File: src/rtl/bitwise_pkg.sv
// Shared definitions for the registered bitwise ALU slice: opcode encoding
// and the default datapath width.
package bitwise_pkg;

  typedef enum logic [1:0] {
    OP_AND = 2'b00,
    OP_OR  = 2'b01,
    OP_XOR = 2'b10,
    OP_NOT = 2'b11
  } op_t;

  localparam int DEFAULT_WIDTH = 7;

endpackage : bitwise_pkg

File: src/rtl/bitwise_core.sv
// Combinational bitwise operator: every result bit depends only on the
// same-index bits of a and b.
module bitwise_core
  import bitwise_pkg::*;
#(
  parameter int WIDTH = DEFAULT_WIDTH
) (
  input  logic [WIDTH-1:0] a,
  input  logic [WIDTH-1:0] b,
  input  logic [1:0]       op,
  output logic [WIDTH-1:0] res
);

  // Opcode decode; an unknown op propagates X instead of aliasing a valid op
  always_comb begin
    res = {WIDTH{1'b0}};
    case (op)
      OP_AND:  res = a & b;
      OP_OR:   res = a | b;
      OP_XOR:  res = a ^ b;
      OP_NOT:  res = ~a;
      default: res = {WIDTH{1'bx}};
    endcase
  end

endmodule : bitwise_core

File: src/rtl/bitwise_operations.sv
// Registered bitwise ALU slice: one operation per cycle, result on q one
// cycle after the operands are sampled.
module bitwise_operations
  import bitwise_pkg::*;
#(
  parameter int WIDTH = DEFAULT_WIDTH
) (
  input  logic             clk,
  input  logic             rst_n,
  input  logic [WIDTH-1:0] a,
  input  logic [WIDTH-1:0] b,
  input  logic [1:0]       op,
  output logic [WIDTH-1:0] q
);

  logic [WIDTH-1:0] q_d;
  logic [WIDTH-1:0] q_q;

  bitwise_core #(
    .WIDTH(WIDTH)
  ) u_core (
    .a  (a),
    .b  (b),
    .op (op),
    .res(q_d)
  );

  // Result register; reset clears it asynchronously and drops any in-flight value
  always_ff @(posedge clk or negedge rst_n) begin
    if (!rst_n) begin
      q_q <= {WIDTH{1'b0}};
    end else begin
      q_q <= q_d;
    end
  end

  assign q = q_q;

endmodule : bitwise_operations

File: config.mk
export PLATFORM = ihp-sg13g2
export DESIGN_NAME = bitwise_operations
export DESIGN_NICKNAME = d
export VERILOG_FILES = /design/src/rtl/bitwise_pkg.sv /design/src/rtl/bitwise_core.sv /design/src/rtl/bitwise_operations.sv
export SDC_FILE = /design/constraint.sdc
export NUM_CORES = 1
export LEC_CHECK = 0
export BUFFER_PORTS_ARGS = -buffer_cell sg13g2_buf_2
export CAP_MARGIN = 20
export CORE_AREA = 20 20 83 86
export CTS_BUF_LIST = sg13g2_buf_4 sg13g2_buf_8 sg13g2_buf_16
export DETAILED_ROUTE_END_ITERATION = 12
export DIE_AREA = 0 0 103 106
export PLACE_DENSITY = 0.42
export SYNTH_ARGS = -nofsm -noshare
export SYNTH_HDL_FRONTEND = slang
export SYNTH_SLANG_ARGS = --single-unit
File: constraint.sdc
create_clock -name clk -period 0.9 [get_ports clk]
set_input_delay 0.27 -clock clk [delete_from_list [all_inputs] [get_ports clk]]
set_output_delay 0.27 -clock clk [all_outputs]
set_load 0.005 [all_outputs]
==> flow_metrics.py, run 1 <==
metrics = {
    "setup_path": {
        "cp-end-kind": "flip-flop",
        "cp.required_ns": 0.92,
        "worstPathMaxFanout": 7,
        "worstPathArrival_ns": 0.78,
        "cp-start-kind": "input port",
        "worst-setup-path-type": "in2reg",
    },
    "global_routing": {
        "antenna_found_initial": 0,
        "grt_pass1_wl_mm": 2.973,
        "grt_max_degree": 9,
        "use_metal3_pct": 3.950,
        "grt.overflow.total": 0,
        "gr-usage-all-layers_pct": 2.562,
        "use_metal2_pct": 6.713,
        "grt_use_metal4_pct": 0,
        "top_usage_layer": "Metal2",
        "grt_pass1_vias": 510,
    },
    "floorplan": {
        "io_pins": 25,
        "placementRows": 16,
        "core_area_sq_um": 3774,
        "taps": 0,
        "die_w_um": 103,
        "initial_utilization_pct": 22.40,
        "die_area_sq_um": 10920,
        "die_h_um": 106,
    },
    "timing": {
        "layout_setup_ws_ns": 0.1322,
        "fanout_violations": 0,
        "max_slew_margin_pct": 95.09,
        "finalHoldViolCount": 0,
        "fin_crit_sh_pct": 85.31,
        "slew_viol_final": 0,
        "layout_min_cycle_time_ns": 0.7678,
        "finalSetupViolCount": 0,
        "worst_slew_pin_slew_ns": 0.1232,
        "hold_slack_ns": 0.3187,
        "max_freq_mhz": 1302,
        "rsz0062_at_grt": "false",
        "setup_tns_ns": 0,
    },
    "pwr": {
        "p_int_mw": 0.6476,
        "p_total_mw": 0.7826,
        "p_leak_nw": 169.1,
        "switchingPower_mw": 0.1348,
        "power_density_nw_per_um2": 693.5,
        "p_clk_share_pct": 25.2,
        "combPwrFrac_pct": 16.9,
        "seq_power_share_pct": 57.9,
        "netSwitchingFraction_pct": 17.23,
        "vdd_drop_max_mv": 0.7121,
    },
    "synth": {
        "yosysSeqAreaShare_pct": 40.56,
        "synth.area.top_cells": "dfrbpq_1 (41%), nor4_2 (7.7%), and3_1 (7.5%), or2_2 (6.4%), nor2_1 (6.0%)",
        "syn_area_sq_um": 845.5,
        "yosysWarningCount": 1,
        "postSynthAreaPerCell_sq_um": 15.95,
        "yosys_register_bits": 7,
        "yosys.area.top_type": "dfrbpq_1",
        "yosys.cell_types.count": 16,
        "syn_inst": 53,
        "syn_nets": 71,
        "yosysTopAreaCellShare_pct": 40.56,
    },
    "route": {
        "drt-initial-drc-count": 16,
        "wl_mm": 1.887,
        "wl_metal4_um": 15,
        "wl_per_cell_um": 22.73,
        "metal2_length_mm": 1.073,
        "first_pass_iters": 4,
        "avgViaCountPerCell": 5.530,
        "num_vias": 459,
        "ant_nets": 0,
        "dr_wl_metal3_um": 798,
        "drc_errors": 0,
    },
    "hold_path": {
        "worstHoldPathType": "in2reg",
    },
    "layout": {
        "fin_util_pct": 29.90,
        "largest_reg_flops": 7,
        "synthToLayoutAreaGrowth_pct": 33.48,
        "fin_cells": 83,
        "drive_gt1_share_pct": 45.78,
        "design_area_sq_um": 1129,
        "diodes": 0,
        "nNetsFinal": 102,
    },
    "cts": {
        "cts_buffers": 3,
        "cts_tree": "done",
        "clkSlewWorstSetupHoldPaths_ns": 0.03,
        "postCtsSetupBuffers": 0,
        "ctsHoldBuffers": 0,
        "clock_path_buffers": 2,
        "htree_levels": 1,
        "post_cts_resized": 0,
        "cts_sinks": 7,
        "root_buffer": "buf_4",
    },
    "placed_design": {
        "place_area_sq_um": 1080,
        "portBuffers": 24,
        "globalplace.congestion": 0.4793,
        "dp.cells": 79,
        "dp_hpwl_mm": 1.596,
        "place_ws_ns": -0.06093,
    },
    "job": {
        "max_cap_violations": 0,
    },
    "run_status": {
        "status": "completed",
    },
}
[logic make-up after synthesis]
family / synth area share [%]
compound gates: 13.95
buf+inv: 4.506
simple gates: 40.99
flops: 40.56
[power groups by stage]
| stage | clock network, mW | registers (mW) | logic, mW |
|---|---|---|---|
| finish | 0.197 | 0.453 | 0.132 |
| floorplan | 0 | 0.459 | 0.0571 |
| detailed placement | 0 | 0.456 | 0.135 |
| global route | 0.217 | 0.455 | 0.147 |
| CTS | 0.200 | 0.453 | 0.135 |
| global placement | 0 | 0.457 | 0.133 |
[routing by layer]
metal	share of wire (%)	vias up
Metal1	-	260
Metal2	57	196
Metal3	42	3
Metal4	0.79	0
Metal5	0	-
[final timing paths]
kind	start	endpoint	slack (ns)	depth (start not counted)
worst max-delay path	op[0]	q[5]	0.13	5
min in group asynchronous	rst_n	q[0]	0.35	1
max in group asynchronous	rst_n	q[5]	0.53	1
worst min-delay path	a[4]	q[4]	0.32	3
[cells in the final DEF, fill, tap and decap left out, drive strengths merged]
cell    count
a21o        2
a21oi       5
a221oi      2
and2        2
and3        5
buf        31
dfrbpq      7
inv         2
nor2        7
nor3        5
nor4        5
o21ai       2
or2         8
[synth_stat cells]
master    n
dfrbpq_1  7
nor2_1    7
a21oi_1   5
and3_1    5
nor3_1    5
or2_2     5
nor4_2    3
or2_1     3
a21o_1    2
a221oi_1  2
and2_1    2
nor4_1    2
o21ai_1   2
buf_2     1
buf_8     1
inv_1     1
[critical path: stages]
cell	delay, ns
buf_2	0.09
buf_2	0.11
a21o_1	0.11
o21ai_1	0.05
a221oi_1	0.16
[layout make-up]
class,instances,area (sq um)
clock buffer,3,43.55
clock inverter,1,5.443
fill,262,2645
inverter,1,5.443
multi-input combinational,43,464.5
sequential,7,342.9
timing repair buffer,28,266.7
Note: power is estimated with default switching activity, not from simulation.
==> run 2: changes to the inputs <==
==> constraint.sdc (replaced) <==
create_clock -name clk -period 0.8 [get_ports clk]
set_input_delay 0.24 -clock clk [delete_from_list [all_inputs] [get_ports clk]]
set_output_delay 0.24 -clock clk [all_outputs]
set_load 0.005 [all_outputs]
==> flow_metrics.py, run 2 (synthesis results as in run 1) <==
metrics = {
    "layout": {
        "fin_util_pct": 30.38,
        "final_common_cell": "buf_2",
        "drive_gt1_share_pct": 40.91,
        "fin_cells": 88,
        "final_cell_mix": "buf_2 (25), buf_1 (8), nor2_1 (7), dfrbpq_1 (7)",
        "diodes": 0,
        "synthToLayoutAreaGrowth_pct": 35.62,
        "largest_reg_flops": 7,
        "design_area_sq_um": 1147,
        "nNetsFinal": 107,
    },
    "setup_path": {
        "worstPathArrival_ns": 0.77,
        "cp-end-kind": "flip-flop",
        "worstPathMaxFanout": 7,
        "cp_top_family": "compound AO/OA/AOI/OAI gates",
        "crit_top_cell": "buf_2",
        "worst-setup-path-type": "in2reg",
        "cp.required_ns": 0.81,
        "critPathMaxStageDelay_ns": 0.17,
        "crit_chain": "buf_2, buf_2, a21o_1, o21ai_1, a221oi_1",
        "crit_path_top_delay_cell": "a221oi_1",
        "cp-start-kind": "input port",
        "cp_num_buf_inv": 2,
    },
    "timing": {
        "rsz0062_at_grt": "false",
        "finalHoldViolCount": 0,
        "max_freq_mhz": 1318,
        "slew_viol_final": 0,
        "finalSetupViolCount": 0,
        "max_slew_margin_pct": 94.39,
        "hold_slack_ns": 0.2838,
        "layout_min_cycle_time_ns": 0.7589,
        "fin_crit_sh_pct": 94.86,
        "layout_setup_ws_ns": 0.04114,
        "fanout_violations": 0,
        "worst_slew_pin_slew_ns": 0.1406,
    },
    "route": {
        "drc_errors": 0,
        "ant_nets": 0,
        "num_vias": 446,
        "drt-initial-drc-count": 18,
        "first_pass_iters": 3,
        "avgViaCountPerCell": 5.068,
        "wl_per_cell_um": 21.59,
        "wl_mm": 1.900,
    },
    "cts": {
        "root_buffer": "buf_4",
        "cts_buffers": 3,
        "htree_levels": 1,
        "cts_sinks": 7,
        "cts_tree": "done",
        "clock_path_buffers": 2,
        "post_cts_resized": 0,
        "clkSlewWorstSetupHoldPaths_ns": 0.03,
        "postCtsSetupBuffers": 0,
    },
    "global_routing": {
        "gr-usage-all-layers_pct": 2.582,
        "grt_pass1_wl_mm": 2.959,
        "grt_pass1_vias": 453,
        "grt_max_degree": 8,
        "grt.overflow.total": 0,
        "antenna_found_initial": 0,
    },
    "floorplan": {
        "io_pins": 25,
        "die_area_sq_um": 10920,
        "core_area_sq_um": 3774,
        "die_h_um": 106,
        "initial_utilization_pct": 22.40,
        "placementRows": 16,
        "taps": 0,
        "die_w_um": 103,
    },
    "run_status": {
        "status": "completed",
    },
    "placed_design": {
        "place_area_sq_um": 1098,
        "place_ws_ns": -0.1404,
        "globalplace.congestion": 0.4768,
        "dp.cells": 84,
        "dp_hpwl_mm": 1.656,
        "portBuffers": 24,
    },
    "pwr": {
        "vdd_drop_max_mv": 0.5372,
        "power_density_nw_per_um2": 763.2,
        "p_leak_nw": 167.8,
    },
    "hold_path": {
        "worstHoldPathType": "in2reg",
    },
    "job": {
        "max_cap_violations": 0,
    },
}
run 2: cell count changes in the layout (fill, tap and decap cells not counted):
cell,change
buf_1,+7
buf_2,-1
buf_8,-1
run 2: timing repair:
| action | 4_1_cts | 5_1_grt |
|---|---|---|
| endpoints found under the hold margin | 0 | 0 |
| hold buffers | 0 | 0 |
| endpoints found under the setup margin | 0 | 1 |
run 2: area by class of cell:
type	instances	area, sq um
Clock buffer	3	43.55
Clock inverter	1	5.443
Fill cell	267	2627
Inverter	1	5.443
Multi-Input combinational cell	43	464.5
Sequential cell	7	342.9
Timing Repair Buffer	33	284.9
run 2: layer usage:
metal | GRT usage [%] | up-vias | routed length [um]
Metal5 | 0 | - | 0
Metal4 | 0 | 0 | 0
Metal3 | 3.325 | 0 | 727
Metal2 | 7.678 | 178 | 1173
Metal1 | - | 268 | -
run 2: per-stage QoR:
step / setup TNS [ns] / total power [mW]
after floorplan: 0 / 0.5805
after global placement: -0.2180 / 0.6636
after detailed placement: -0.3730 / 0.6656
after CTS: 0 / 0.8832
after global routing: 0 / 0.9157
final: 0 / 0.8752
run 2: path summary, 6_finish.rpt:
path	from	to	slack [ns]	cells past startpoint
setup / recovery	op[0]	q[5]	0.04	5
hold / removal	a[6]	q[6]	0.28	3
max in group asynchronous	rst_n	q[4]	0.46	1
min in group asynchronous	rst_n	q[6]	0.32	1
run 2: tightest hold or removal path, cell delays in order:
cell	delay (ns)
buf_2	0.07
nor2_1	0.06
nor4_1	0.04
run 2: power by group:
| group | total, mW | switching [mW] | internal, mW |
|---|---|---|---|
| Clock | 0.217 | 0.0761 | 0.140 |
| Sequential | 0.510 | 0.00451 | 0.506 |
| Combinational | 0.148 | 0.0667 | 0.0817 |
